[config.mk]
export PLATFORM = asap7
export DESIGN_NAME = noc_input_buffer
export DESIGN_NICKNAME = d
export VERILOG_FILES = /design/src/rtl/noc_params_pkg.sv /design/src/rtl/noc_input_buffer_circular_buffer.sv /design/src/rtl/noc_input_buffer.sv
export SDC_FILE = /design/constraint.sdc
export NUM_CORES = 1
export LEC_CHECK = 0
export BUFFER_PORTS_ARGS = -buffer_cell BUFx4_ASAP7_75t_R
export CORE_MARGIN = 1
export CORE_UTILIZATION = 57
export CORNER = BC
export DETAILED_ROUTE_END_ITERATION = 8
export PLACE_DENSITY = 0.77
export SKIP_LAST_GASP = 1
export SLEW_MARGIN = 15
export SYNTH_ARGS = -nofsm -noshare
export SYNTH_HDL_FRONTEND = slang
export SYNTH_SLANG_ARGS = --single-unit
[constraint.sdc]
# times in ps, capacitances in fF
create_clock -name clk -period 210 [get_ports clk]
set_input_delay 42 -clock clk [delete_from_list [all_inputs] [get_ports clk]]
set_output_delay 42 -clock clk [all_outputs]
set_load 1 [all_outputs]
[src/rtl/noc_params_pkg.sv]
// noc_params: flit and port types shared by the router input-port blocks.
// Holds the address/payload sizes, flit label and output-port enums, the flit
// layout (head flits carry a destination, body/tail flits a raw payload), the
// input-buffer packet states and two small label decoders.
package noc_params;

   localparam int VC_NUM            = 2;
   localparam int VC_SIZE           = $clog2(VC_NUM);
   localparam int DEST_ADDR_SIZE_X  = 4;
   localparam int DEST_ADDR_SIZE_Y  = 4;
   localparam int HEAD_PAYLOAD_SIZE = 8;
   localparam int FLIT_DATA_SIZE    = DEST_ADDR_SIZE_X + DEST_ADDR_SIZE_Y + HEAD_PAYLOAD_SIZE;

   typedef enum logic [1:0] {HEAD, BODY, TAIL, HEADTAIL} flit_label_t;

   typedef enum logic [2:0] {LOCAL, NORTH, SOUTH, WEST, EAST} port_t;

   typedef struct packed {
      logic [DEST_ADDR_SIZE_X-1:0]  x_dest;
      logic [DEST_ADDR_SIZE_Y-1:0]  y_dest;
      logic [HEAD_PAYLOAD_SIZE-1:0] head_pl;
   } head_data_t;

   typedef union packed {
      head_data_t                head_data;
      logic [FLIT_DATA_SIZE-1:0] bt_pl;
   } flit_data_t;

   typedef struct packed {
      flit_label_t        flit_label;
      logic [VC_SIZE-1:0] vc_id;
      flit_data_t         data;
   } flit_t;

   typedef enum logic [1:0] {IB_IDLE, IB_VA, IB_ACTIVE} ib_state_t;

   function automatic logic is_head(flit_label_t l);
      return (l == HEAD) || (l == HEADTAIL);
   endfunction

   function automatic logic is_tail(flit_label_t l);
      return (l == TAIL) || (l == HEADTAIL);
   endfunction

endpackage

[src/rtl/noc_input_buffer_circular_buffer.sv]
// circular_buffer: flit FIFO with wrapping read/write pointers and occupancy count.
// Ports: clk, rst (async, active-low); data_i/write_i push request; read_i pop request;
// vc_i replaces vc_id of the popped flit; data_o registered popped flit (held between
// pops); head_label_o label at the read pointer; wr_acc_o/rd_acc_o accepted strobes;
// is_full_o/is_empty_o/count_o occupancy.
module circular_buffer
   import noc_params::*;
#(
   parameter int BUFFER_SIZE = 8
) (
   input  logic                         clk,
   input  logic                         rst,
   input  flit_t                        data_i,
   input  logic                         write_i,
   input  logic                         read_i,
   input  logic [VC_SIZE-1:0]           vc_i,
   output flit_t                        data_o,
   output flit_label_t                  head_label_o,
   output logic                         wr_acc_o,
   output logic                         rd_acc_o,
   output logic                         is_full_o,
   output logic                         is_empty_o,
   output logic [$clog2(BUFFER_SIZE):0] count_o
);

   localparam int PW = $clog2(BUFFER_SIZE);
   localparam int CW = PW + 1;

   flit_t            mem_q [BUFFER_SIZE];
   logic [PW-1:0]    wr_ptr_q, rd_ptr_q;
   logic [CW-1:0]    count_q, count_d;
   flit_t            data_q, data_d;
   flit_t            head;

   assign is_full_o    = (count_q == CW'(BUFFER_SIZE));
   assign is_empty_o   = (count_q == '0);
   assign count_o      = count_q;
   assign head         = mem_q[rd_ptr_q];
   assign head_label_o = head.flit_label;
   assign data_o       = data_q;

   assign rd_acc_o = read_i && !is_empty_o;
   // A pop in the same cycle frees a slot, so a full buffer still takes the write.
   assign wr_acc_o = write_i && (!is_full_o || rd_acc_o);

   always_comb begin
      count_d = count_q;
      case ({wr_acc_o, rd_acc_o})
         2'b10:   count_d = count_q + 1'b1;
         2'b01:   count_d = count_q - 1'b1;
         default: count_d = count_q;
      endcase
      data_d       = head;
      data_d.vc_id = vc_i;
   end

   always_ff @(posedge clk) begin
      if (wr_acc_o) mem_q[wr_ptr_q] <= data_i;
   end

   always_ff @(posedge clk or negedge rst) begin
      if (!rst) begin
         wr_ptr_q <= '0;
         rd_ptr_q <= '0;
         count_q  <= '0;
         data_q   <= '0;
      end else begin
         count_q <= count_d;
         if (wr_acc_o) wr_ptr_q <= wr_ptr_q + 1'b1;
         if (rd_acc_o) begin
            rd_ptr_q <= rd_ptr_q + 1'b1;
            data_q   <= data_d;
         end
      end
   end

endmodule

[src/rtl/noc_input_buffer.sv]
// noc_input_buffer: one VC input FIFO of a router input port with packet tracking.
// Ports: clk, rst (async, active-low); data_i/write_i incoming flits; read_i pop;
// out_port_i route of the head flit being written; vc_valid_i/vc_new_i downstream VC
// grant; data_o last popped flit carrying the allocated VC; is_full_o/is_empty_o
// occupancy; out_port_o route of the current packet; on_off_o upstream may send.
//
// state     | meaning
// IB_IDLE   | no packet open; only HEAD/HEADTAIL writes are accepted
// IB_VA     | head stored, waiting for downstream VC grant; reads ignored
// IB_ACTIVE | VC granted; flits drain until a TAIL/HEADTAIL is read
module noc_input_buffer
   import noc_params::*;
#(
   parameter int BUFFER_SIZE    = 8,
   parameter int PIPELINE_DEPTH = 5
) (
   input  logic               clk,
   input  logic               rst,
   input  flit_t              data_i,
   input  logic               write_i,
   input  logic               read_i,
   input  port_t              out_port_i,
   input  logic               vc_valid_i,
   input  logic [VC_SIZE-1:0] vc_new_i,
   output flit_t              data_o,
   output logic               is_full_o,
   output logic               is_empty_o,
   output port_t              out_port_o,
   output logic               on_off_o
);

   ib_state_t                    state_q, state_d;
   port_t                        out_port_q, out_port_d;
   logic [VC_SIZE-1:0]           vc_q, vc_d;
   logic                         wr_req, rd_req, wr_acc, rd_acc;
   flit_label_t                  head_label;
   logic [$clog2(BUFFER_SIZE):0] count_w;

   // Non-head flits arriving with no open packet are orphans and are dropped.
   assign wr_req = write_i && !((state_q == IB_IDLE) && !is_head(data_i.flit_label));
   assign rd_req = read_i && (state_q == IB_ACTIVE);

   circular_buffer #(.BUFFER_SIZE(BUFFER_SIZE)) u_buf (
      .clk          (clk),
      .rst          (rst),
      .data_i       (data_i),
      .write_i      (wr_req),
      .read_i       (rd_req),
      .vc_i         (vc_q),
      .data_o       (data_o),
      .head_label_o (head_label),
      .wr_acc_o     (wr_acc),
      .rd_acc_o     (rd_acc),
      .is_full_o    (is_full_o),
      .is_empty_o   (is_empty_o),
      .count_o      (count_w)
   );

   always_comb begin
      state_d    = state_q;
      out_port_d = out_port_q;
      vc_d       = vc_q;
      case (state_q)
         IB_IDLE: begin
            if (wr_acc && is_head(data_i.flit_label)) begin
               out_port_d = out_port_i;
               state_d    = IB_VA;
            end
         end
         IB_VA: begin
            if (vc_valid_i) begin
               vc_d    = vc_new_i;
               state_d = IB_ACTIVE;
            end
         end
         IB_ACTIVE: begin
            if (rd_acc && is_tail(head_label)) state_d = IB_IDLE;
         end
         default: state_d = IB_IDLE;
      endcase
   end

   always_ff @(posedge clk or negedge rst) begin
      if (!rst) begin
         state_q    <= IB_IDLE;
         out_port_q <= LOCAL;
         vc_q       <= '0;
      end else begin
         state_q    <= state_d;
         out_port_q <= out_port_d;
         vc_q       <= vc_d;
      end
   end

   assign out_port_o = out_port_q;
   // Upstream keeps sending only while free slots exceed the flits it may have in flight.
   assign on_off_o   = (BUFFER_SIZE - int'(count_w)) > PIPELINE_DEPTH;

endmodule

==> run_results.csv, run 1 <==
group,metric,value,unit
clock_tree,cts_tree,"built",
outcome,status,"complete, but fails checks",
clock_tree,clock-root-buffer,"BUFx4",
layout,nets,1076,
synth,synth.distinct_cells,34,
floorplan,core,214.2,µm²
floorplan,die_w,16.76,µm
clock_tree,cts.path.max_buffers,2,
routing,drc,0,
global_routing,grt.total_usage,0.09845,
worst_setup_path,cp_max_fo,13,
worst_setup_path,worstSetupPathType,"flop to flop",
worst_setup_path,cp.required,264,ps
layout,insertedDiodeCount,0,
layout,final_cell_mix,"NAND2x1 (156), DFFHQNx1 (144), INVx1 (104)",
floorplan,rows,54,
sta,hold_viol,0,
layout,final_common_cell,"NAND2x1",
power,leakage,93.00,nW
worst_setup_path,reg2reg_slack,-14,ps
sta,setup_ws,-13.58,ps
global_routing,grt_overflow,0,
synth,yosys_warnings,1,
outcome,violations,"setup timing",
sta,slew-limit-headroom,0.7676,
power,ir_worst_vdd,13440,µV
routing,drt_iter0_markers,194,
clock_tree,cts_buffers,17,
flow_run,drv_cap,0,
sta,setup_violations,141,
sta,fin_skew,3.995,ps
sta,finalCritPeriodShare,1.065,
worst_setup_path,start_kind,"flop",
global_routing,grt_pass1_wl,3582,µm
sta,rsz0062_at_grt,"true",
sta,hold_ws,2.585,ps
routing,drt-m2-wl,976,µm
floorplan,fp.dieArea,280.8,µm²
routing,wl_per_cell,2.078,µm
routing,vias,8366,
power,power_density,54040,mW/mm²
clock_tree,cts.clk_slew.worst_paths,14,ps
routing,routed_via_density,7.157,
routing,wl_m3,1143,µm
worst_setup_path,arrival,278,ps
synth,yosysSeqAreaShare,0.4451,
hold_path,min_path_type,"input port to flop",
synth,synthesis.area,124.1,µm²
floorplan,die_y,16.76,µm
clock_tree,clock-sinks,179,
floorplan,initial_core_util,0.5797,
routing,drt_wl_total,2429,µm
clock_tree,clock_latency,63,ps
placed_design,gp_congestion,0.5558,
routing,firstDrtPassIters,4,
sta,tightest_slew,74.36,ps
sta,drv_slew,0,
routing,wl_m4,263,µm
global_routing,grt_start_max_net_pins,36,
sta,fmax,4473,MHz
sta,tns,-1085,ps
sta,layout_min_cycle_time,223.6,ps
placed_design,portBuffers,51,
routing,highest_layer,"M5",
layout,area_delta_synth_final,17.38,%
synth,synth_cells,930,
clock_tree,h-tree-depth,4,
global_routing,grt_pass1_vias,7232,
placed_design,hpwl,1494,µm
synth,synth_seq_cells,179,
routing,drtAntennaViolNets,0,
synth,syn_avg_cell_area,0.1335,µm²
floorplan,boundaryPins,53,
layout,drive_gt1_frac,0.4213,
worst_setup_path,cp-end-kind,"flop",
## area by class of cell
class	count	area [µm²]
inverter	105	4.607
tie	35	1.531
tap	108	3.149
fill	1051	68.44
sequential	179	55.26
timing repair buffer	137	14.94
multi-input combinational	573	59.56
clock inverter	5	0.4957
clock buffer	27	6.167
## worst max-delay path, cell delays in order (launching register included)
cell and delay [ps]:
DFFASRHQNx1 58, NAND3x2 16, BUFx3 16, AOI211x1 14, OR5x1 48, BUFx10 26, NAND2x1 12, OA21x2 17
## synth_stat cells, drive strengths merged
| cell type | n | area [µm²] |
|---|---|---|
| AND2 | 2 | 0.2333 |
| AND3 | 24 | 2.100 |
| AND4 | 4 | 0.4082 |
| AND5 | 3 | 0.3499 |
| AO21 | 78 | 7.348 |
| AO211 | 1 | 0.2333 |
| AO221 | 1 | 0.1458 |
| AOI211 | 1 | 0.1750 |
| BUF | 72 | 8.296 |
| DFFASRHQN | 35 | 13.27 |
| DFFHQN | 144 | 41.99 |
| INV | 105 | 4.607 |
| NAND2 | 168 | 14.70 |
| NAND3 | 1 | 0.2916 |
| NOR2 | 60 | 5.249 |
| NOR3 | 1 | 0.1604 |
| OA21 | 97 | 9.900 |
| OA211 | 73 | 8.515 |
| OA22 | 1 | 0.1458 |
| OAI21 | 5 | 0.5832 |
| OR2 | 2 | 0.1750 |
| OR3 | 37 | 3.237 |
| OR4 | 1 | 0.1021 |
| OR5 | 5 | 0.5832 |
| TIEHI | 1 | 0.04374 |
| XNOR2 | 7 | 1.137 |
| XOR2 | 1 | 0.1604 |
## cell families after synthesis
family          Yosys count  synth area share
buf+inv                 177            0.1039
other cells               1         0.0003524
xor+xnor                  8           0.01045
flops                   179            0.4451
compound gates          257            0.2179
simple gates            308            0.2222
## metrics by stage
| step | power, mW | cell area [µm²] | utilization | worst slack [ps] | cells |
|---|---|---|---|---|---|
| 2_1_floorplan | 5.802 | 125.6 | - | 5.858 | 964 |
| 3_3_place_gp | 6.210 | 132.0 | 0.6163 | -5.466 | 1109 |
| 3_5_place_dp | 6.240 | 132.0 | 0.6163 | -6.836 | 1109 |
| 4_1_cts | 7.611 | 139.7 | 0.6524 | -13.19 | 1152 |
| 5_1_grt | 8.103 | 145.7 | 0.6804 | -20.04 | 1169 |
| 6_report | 7.874 | 145.7 | 0.6804 | -13.58 | 1169 |
## timing repair
item | in CTS | in global routing
hold buffers | 6 | 3
pin swaps | 2 | 10
endpoints found under the hold margin | 39 | 11
gates cloned | 1 | 12
setup buffers | 4 | 3
endpoints found under the setup margin | 15 | 148
resized for setup | 3 | 99
## sequential cells by signal (all words and copies together) (netlist names)
register / cells
u_buf.mem_q: 144
vc_q: 1
u_buf.count_o: 4
u_buf.rd_ptr_q: 3
u_buf.wr_ptr_q: 3
u_buf.data_o: 19
state_q: 2
out_port_o: 3
## worst paths after layout
check,from,to,cells after the start
min,data_i[15],u_buf.mem_q[3][15],2
min reg2reg,u_buf.mem_q[7][13],u_buf.mem_q[7][13],2
max in group asynchronous,rst,out_port_o[0],4
max reg2reg,u_buf.count_o[0],u_buf.mem_q[5][6],7
max,u_buf.count_o[0],u_buf.mem_q[5][6],7
min in group asynchronous,rst,u_buf.data_o[16],3
## metal layers
metal | GRT usage | vias to the layer above
M7 | 0 | -
M6 | 0 | 0
M5 | 0.02319 | 0
M4 | 0.02962 | 49
M3 | 0.1856 | 464
M2 | 0.2454 | 4599
M1 | - | 3254
## power breakdown
group	total, mW	internal (mW)	switching, mW
logic	3.54	2.07	1.47
clock network	1.36	0.852	0.508
registers	2.98	2.43	0.547
total	7.87	5.35	2.52
Note: power is estimated with default switching activity, not from simulation.
==> run 2: changes to the inputs <==
--- a/config.mk
+++ b/config.mk
@@ -5,6 +5,7 @@
 export SDC_FILE = /design/constraint.sdc
 export NUM_CORES = 1
 export LEC_CHECK = 0
+export ABC_AREA = 1
 export BUFFER_PORTS_ARGS = -buffer_cell BUFx4_ASAP7_75t_R
 export CORE_MARGIN = 1
 export CORE_UTILIZATION = 57
==> run 2 against run 1 <==
The flow still finishes with violations (setup timing); cell area rose by 3.5%; largest cell class unchanged; non-clock buffer count increased by 59; total power is 7.3% lower; global-route usage grew 0.89 points; sequential power is 3% lower; largest power group unchanged; final cell count increased by 2.2%; critical path depth is 3 higher; clock-buffer cell count increased by 1; hold slack better by 0.93 ps.
==> run_results.csv, run 2 <==
group,metric,value,unit
outcome,status,"complete, but fails checks",
outcome,violations,"setup timing",
routing,drtAntennaViolNets,0,
worst_setup_path,cp-end-kind,"flop",
power,switching_share,0.3560,
synth,synth.distinct_cells,28,
worst_setup_path,arrival,268,ps
synth,synthesis.area,123.2,µm²
worst_setup_path,reg2reg_slack,-5,ps
routing,firstDrtPassIters,5,
layout,final_cell_mix,"DFFHQNx1 (144), AOI21x1 (129), BUFx3 (103)",
synth,synth_ff_type,"DFFHQNx1",
floorplan,fp.dieArea,279.0,µm²
global_routing,grt_pass1_vias,7469,
sta,tightest_slew,113.4,ps
routing,routed_via_density,6.983,
sta,setup_violations,68,
layout,insertedDiodeCount,0,
power,ir_worst_vdd,12420,µV
floorplan,boundaryPins,53,
placed_design,portBuffers,51,
floorplan,initial_core_util,0.5775,
power,p_seq_frac,0.395,
worst_setup_path,reg2reg_depth,10,
global_routing,grt_pass1_wl,3830,µm
layout,nFillCells,1059,
worst_setup_path,start_kind,"flop",
sta,drv_slew,0,
clock_tree,clock-sinks,179,
global_routing,grt.total_usage,0.1073,
power,leakage,95.61,nW
floorplan,core,213.4,µm²
floorplan,die_w,16.70,µm
synth,yosysMostFrequentCell,"DFFHQNx1",
clock_tree,clock-root-buffer,"BUFx4",
synth,syn_avg_cell_area,0.1378,µm²
worst_setup_path,cp.required,263,ps
clock_tree,cts_tree,"built",
layout,fin_cells,1195,
placed_design,hpwl,1674,µm
synth,synth_cells,894,
sta,layout_min_cycle_time,214.5,ps
worst_setup_path,cp_max_fo,8,
power,power_switching,2.598,mW
placed_design,post-place-ws,-10.79,ps
sta,setup_ws,-4.520,ps
global_routing,grt_start_max_net_pins,38,
worst_setup_path,worstSetupPathType,"flop to flop",
layout,nets,1102,
placed_design,place_area,136.3,µm²
sta,hold_viol,0,
worst_setup_path,crit_end,"u_buf.mem_q[5][13]",
routing,drc,0,
sta,slew-limit-headroom,0.6457,
flow_run,drv_cap,0,
layout,top_register,"u_buf.mem_q",
synth,yosysSeqAreaShare,0.4485,
floorplan,rows,54,
layout,area_delta_synth_final,22.38,%
layout,multiInputGateArea,62.11,µm²
hold_path,min_path_type,"input port to flop",
routing,vias,8345,
layout,drive_gt1_frac,0.3275,
clock_tree,cts.clk_slew.worst_paths,13,ps
clock_tree,cts_buffers,17,
synth,synthTopCellsByArea,"DFFHQNx1 (34%), AOI21x1 (12%), DFFASRHQNx1 (11%), NOR2x1 (9.0%), AO21x1 (5.5%)",
power,fin_total_pwr,7.299,mW
worst_setup_path,crit_top_cell,"NAND2x2",
layout,final_common_cell,"DFFHQNx1",
clock_tree,h-tree-depth,4,
synth,synth_top_area_cell,"DFFHQNx1",
routing,wl_per_cell,2.121,µm
layout,final_area,150.8,µm²
sta,fmax,4662,MHz
synth,yosys_warnings,1,
power,internal_power,4.700,mW
synth,synth.top_cell.area_share,0.3408,
clock_tree,clock_latency,64,ps
global_routing,grt_overflow,0,
layout,regArea,55.26,µm²
worst_setup_path,r2r_end,"u_buf.mem_q[5][13]",
placed_design,placed_cells,1099,
power,pwr-share-clk,0.162,
placed_design,gp_congestion,0.5740,
worst_setup_path,cp_slowest_cell,"DFFASRHQNx1",
routing,drt_iter0_markers,150,
worst_setup_path,slowest_delay,44,ps
synth,ys_top_cells_by_count,"DFFHQNx1 (144), AOI21x1 (129), NOR2x1 (127), AO21x1 (78), INVx1 (61)",
routing,drt_wl_total,2534,µm
synth,synth_seq_cells,179,
floorplan,die_y,16.70,µm
sta,rsz0062_at_grt,"true",
worst_setup_path,r2r-start,"u_buf.count_o[0]",
sta,finalCritPeriodShare,1.022,
worst_setup_path,crit_start,"u_buf.count_o[0]",
power,power_density,48400,mW/mm²
hold_path,hp-start,"data_i[0]",
power,pwr-share-comb,0.443,
layout,largest_reg_flops,144,
synth,async_flop_share,0.1955,
sta,fin_skew,4.359,ps
worst_setup_path,path_cells,"BUFx3 -> NAND2x2 -> NOR2x2 -> NAND2x2 -> NAND2x2 -> NOR2x2 -> NAND2x2 -> BUFx6f -> BUFx6f -> AOI21x1",
clock_tree,cts.path.max_buffers,2,
sta,tns,-130.7,ps
run 2: changes by cell type after synthesis, moves of 36 or more:
cell / before / now
AO21x1: 42 / 78
AOI21x1: 0 / 129
NOR2x1: 60 / 127
OA21x2: 97 / 32
OAI21x1: 5 / 56
INVx1: 104 / 61
OR3x1: 37 / 0
AO21x2: 36 / 0
NAND2x1: 168 / 60
OA211x2: 73 / 0
run 2: worst max-delay path, delay by kind of cell (launching register included):
kind | cells | cell delay [ps]
flip-flops | 1 | 43
AO/OA/AOI/OAI | 1 | 8
buffers and inverters | 3 | 58
AND/OR/NAND/NOR | 6 | 87
run 2: what timing repair did:
action,4_1_cts,5_1_grt
gates cloned,0,8
pin swaps,2,6
hold buffers,2,4
setup endpoints to repair,4,117
resized for setup,4,67
setup buffers,5,45
endpoints found under the hold margin,36,6
run 2: power groups by stage:
stage          Sequential, mW  Clock, mW  Combinational (mW)
2_1_floorplan            2.90          0                2.44
3_3_place_gp             2.92          0                2.99
3_5_place_dp             2.93          0                3.02
4_1_cts                  2.88       1.19                3.07
5_1_grt                  2.92       1.23                3.38
6_report                 2.88       1.18                3.23
run 2: final cells by class:
type / instances / area share
Sequential cell: 179 / 0.3665
Clock buffer: 28 / 0.03491
Tie cell: 35 / 0.01015
Inverter: 62 / 0.01808
Clock inverter: 4 / 0.003771
Timing Repair Buffer: 196 / 0.1338
Multi-Input combinational cell: 583 / 0.4119
Tap cell: 108 / 0.02089
run 2: kinds of logic (layout without fill, tap and decap cells):
family	count (synthesis)	count (layout)	synth area share
compound gates	301	301	0.2639
other cells	1	35	0.0003550
simple gates	271	271	0.2026
flops	179	179	0.4485
xor+xnor	11	11	0.01444
buf+inv	131	290	0.07029
run 2: worst min-delay path by stage:
stage,to,slack (ps),cells past startpoint
6_report,u_buf.mem_q[1][0],4,3
5_1_grt,u_buf.mem_q[1][15],0.4,3
4_1_cts,u_buf.data_o[13],1,2
2_1_floorplan,out_port_o[0],25,0
3_3_place_gp,u_buf.mem_q[4][7],35,1
3_5_place_dp,u_buf.mem_q[4][7],36,1
run 2: metal layers:
| metal | vias up | wire [µm] | GRT usage |
|---|---|---|---|
| M7 | - | 0 | 0 |
| M6 | 0 | 0 | 0 |
| M5 | 0 | 42 | 0.02372 |
| M4 | 47 | 287 | 0.02527 |
| M3 | 465 | 1259 | 0.2129 |
| M2 | 4571 | 945 | 0.2620 |
| M1 | 3262 | - | - |
run 2: metrics by stage:
stage | utilization | hold WS [ps]
2_1_floorplan | - | 25.10
3_3_place_gp | 0.6386 | 35.01
3_5_place_dp | 0.6386 | 35.56
4_1_cts | 0.6693 | 1.261
5_1_grt | 0.7067 | 0.4076
6_report | 0.7067 | 3.515
==> run 3: changes to the inputs <==
--- a/config.mk
+++ b/config.mk
@@ -5,13 +5,13 @@
 export SDC_FILE = /design/constraint.sdc
 export NUM_CORES = 1
 export LEC_CHECK = 0
-export ABC_AREA = 1
 export BUFFER_PORTS_ARGS = -buffer_cell BUFx4_ASAP7_75t_R
 export CORE_MARGIN = 1
 export CORE_UTILIZATION = 57
 export CORNER = BC
 export DETAILED_ROUTE_END_ITERATION = 8
 export PLACE_DENSITY = 0.77
+export SETUP_SLACK_MARGIN = 20.0
 export SKIP_LAST_GASP = 1
 export SLEW_MARGIN = 15
 export SYNTH_ARGS = -nofsm -noshare
==> run 3 against run 2 <==
Critical endpoint is now u_buf.mem_q[3][15]; die area rose by 0.66%; sequential power up 5%; via count is 3.8% higher; critical path type unchanged; sequential share of layout area shrank 0.63 points; worst setup slack worse by 9.7 ps; hold slack worse by 1.5 ps; total power increased by 11%; non-clock buffer count decreased by 22; final cell count up 1.0%; clock power barely moved; cell area up 1.7%; the flow still finishes with violations (setup timing); critical path depth down 1.
==> run_results.csv, run 3 (same netlist as run 1, synthesis figures left out) <==
group,metric,value,unit
layout,final_common_cell,"DFFHQNx1",
clock_tree,cts_buffers,17,
layout,nFillCells,1000,
power,ir_worst_vdd,16850,µV
worst_setup_path,cp-end-kind,"flop",
routing,wl_per_cell,2.219,µm
routing,wl_m4,345,µm
clock_tree,clock_latency,65,ps
layout,fin_cells,1207,
global_routing,grt.total_usage,0.1111,
routing,vias,8665,
sta,drv_slew,0,
layout,final_cell_mix,"DFFHQNx1 (144), NAND2x1 (122), INVx1 (104)",
global_routing,grt_pass1_vias,7885,
sta,setup_violations,141,
sta,slew-limit-headroom,0.7930,
clock_tree,cts.path.max_buffers,2,
worst_setup_path,cp_max_fo,8,
worst_setup_path,start_kind,"flop",
power,leakage,103.0,nW
layout,largest_reg_flops,144,
power,power_density,52980,mW/mm²
sta,rsz0062_at_grt,"true",
sta,fin_skew,4.813,ps
floorplan,die_w,16.76,µm
routing,routed_via_density,7.179,
placed_design,placed_cells,1105,
sta,layout_min_cycle_time,224.2,ps
global_routing,grt_overflow,0,
layout,area_delta_synth_final,23.58,%
sta,fmax,4461,MHz
clock_tree,h-tree-depth,4,
layout,insertedDiodeCount,0,
clock_tree,clock-root-buffer,"BUFx4",
worst_setup_path,cp.required,266,ps
sta,finalCritPeriodShare,1.068,
layout,drive_gt1_frac,0.4823,
layout,nets,1114,
placed_design,gp_congestion,0.5663,
sta,tightest_slew,66.25,ps
floorplan,fp.dieArea,280.8,µm²
placed_design,hpwl,1491,µm
global_routing,grt_start_max_net_pins,37,
outcome,violations,"setup timing",
routing,drc,0,
clock_tree,cts_tree,"built",
worst_setup_path,reg2reg_slack,-14,ps
global_routing,grt_pass1_wl,3965,µm
flow_run,drv_cap,0,
sta,setup_ws,-14.18,ps
routing,drt_iter0_markers,272,
layout,top_register,"u_buf.mem_q",
floorplan,boundaryPins,53,
layout,regArea,55.26,µm²
sta,hold_viol,0,
worst_setup_path,worstSetupPathType,"flop to flop",
routing,firstDrtPassIters,4,
clock_tree,cts.clk_slew.worst_paths,16,ps
outcome,status,"complete, but fails checks",
floorplan,rows,54,
routing,drtAntennaViolNets,0,
clock_tree,clock-sinks,179,
routing,drt_wl_total,2678,µm
hold_path,min_path_type,"input port to flop",
layout,multiInputGateArea,62.50,µm²
placed_design,portBuffers,51,
floorplan,core,214.2,µm²
worst_setup_path,arrival,280,ps
floorplan,initial_core_util,0.5797,
routing,wl_m3,1320,µm
routing,drt-m2-wl,966,µm
floorplan,die_y,16.76,µm
sta,tns,-982.7,ps
## run 3: final timing paths
kind                               startpoint                  to  cells past startpoint
max                          u_buf.count_o[0]  u_buf.mem_q[3][15]                      9
min                                 data_i[3]   u_buf.mem_q[1][3]                      2
max reg2reg                  u_buf.count_o[0]  u_buf.mem_q[3][15]                      9
min reg2reg                u_buf.mem_q[3][10]  u_buf.mem_q[3][10]                      2
max in group asynchronous                 rst    u_buf.count_o[0]                      4
min in group asynchronous                 rst          state_q[0]                      3
## run 3: power by group
group,switching (mW),leakage (nW),internal (mW)
clock network,0.510,5.03,0.644
logic,1.61,72.8,2.35
registers,0.593,25.2,2.43
total,2.71,103,5.42
## run 3: critical path: stages (launching register included)
cell,delay [ps]
DFFASRHQNx1,43
BUFx3,18
NAND3x2,13
BUFx6f,14
AOI211x1,14
OR5x2,47
BUFx6f,17
BUFx12f,13
NAND2x2,11
OA21x2,16
## run 3: what timing repair did
| item | CTS | global route |
|---|---|---|
| hold endpoints to repair | 39 | 7 |
| cloned | 20 | 11 |
| pin swaps | 12 | 19 |
| setup buffers | 24 | 4 |
| endpoints found under the setup margin | 172 | 175 |
| hold buffers | 7 | 4 |
| resized for setup | 88 | 94 |
## run 3: area by class of cell
class	count	share of cell area
clock buffers	24	0.03051
repair buffers	174	0.1362
flip-flops and latches	179	0.3602
well taps	108	0.02053
inverters	105	0.03003
tie cells	35	0.009979
clock inverters	8	0.005132
multi-input cells	574	0.4074
## run 3: routing by layer
metal,vias to the layer above,part of all wire,track usage
M7,-,0,0
M6,0,0,0
M5,0,0.017,0.02089
M4,62,0.13,0.03894
M3,530,0.49,0.2225
M2,4743,0.36,0.2608
M1,3330,-,-
## run 3: metrics by stage
stage          worst slack [ps]  hold slack, ps    util  instance area, µm²  power [mW]
2_1_floorplan             8.797           25.10       -               127.8       5.888
3_3_place_gp             -7.656           44.77  0.6212               133.0       6.273
3_5_place_dp             -8.124           44.79  0.6212               133.0       6.313
4_1_cts                  -10.79           1.075  0.6853               146.8       7.767
5_1_grt                  -20.48          0.2803  0.7164               153.4       8.338
6_report                 -14.18           1.990  0.7164               153.4       8.128
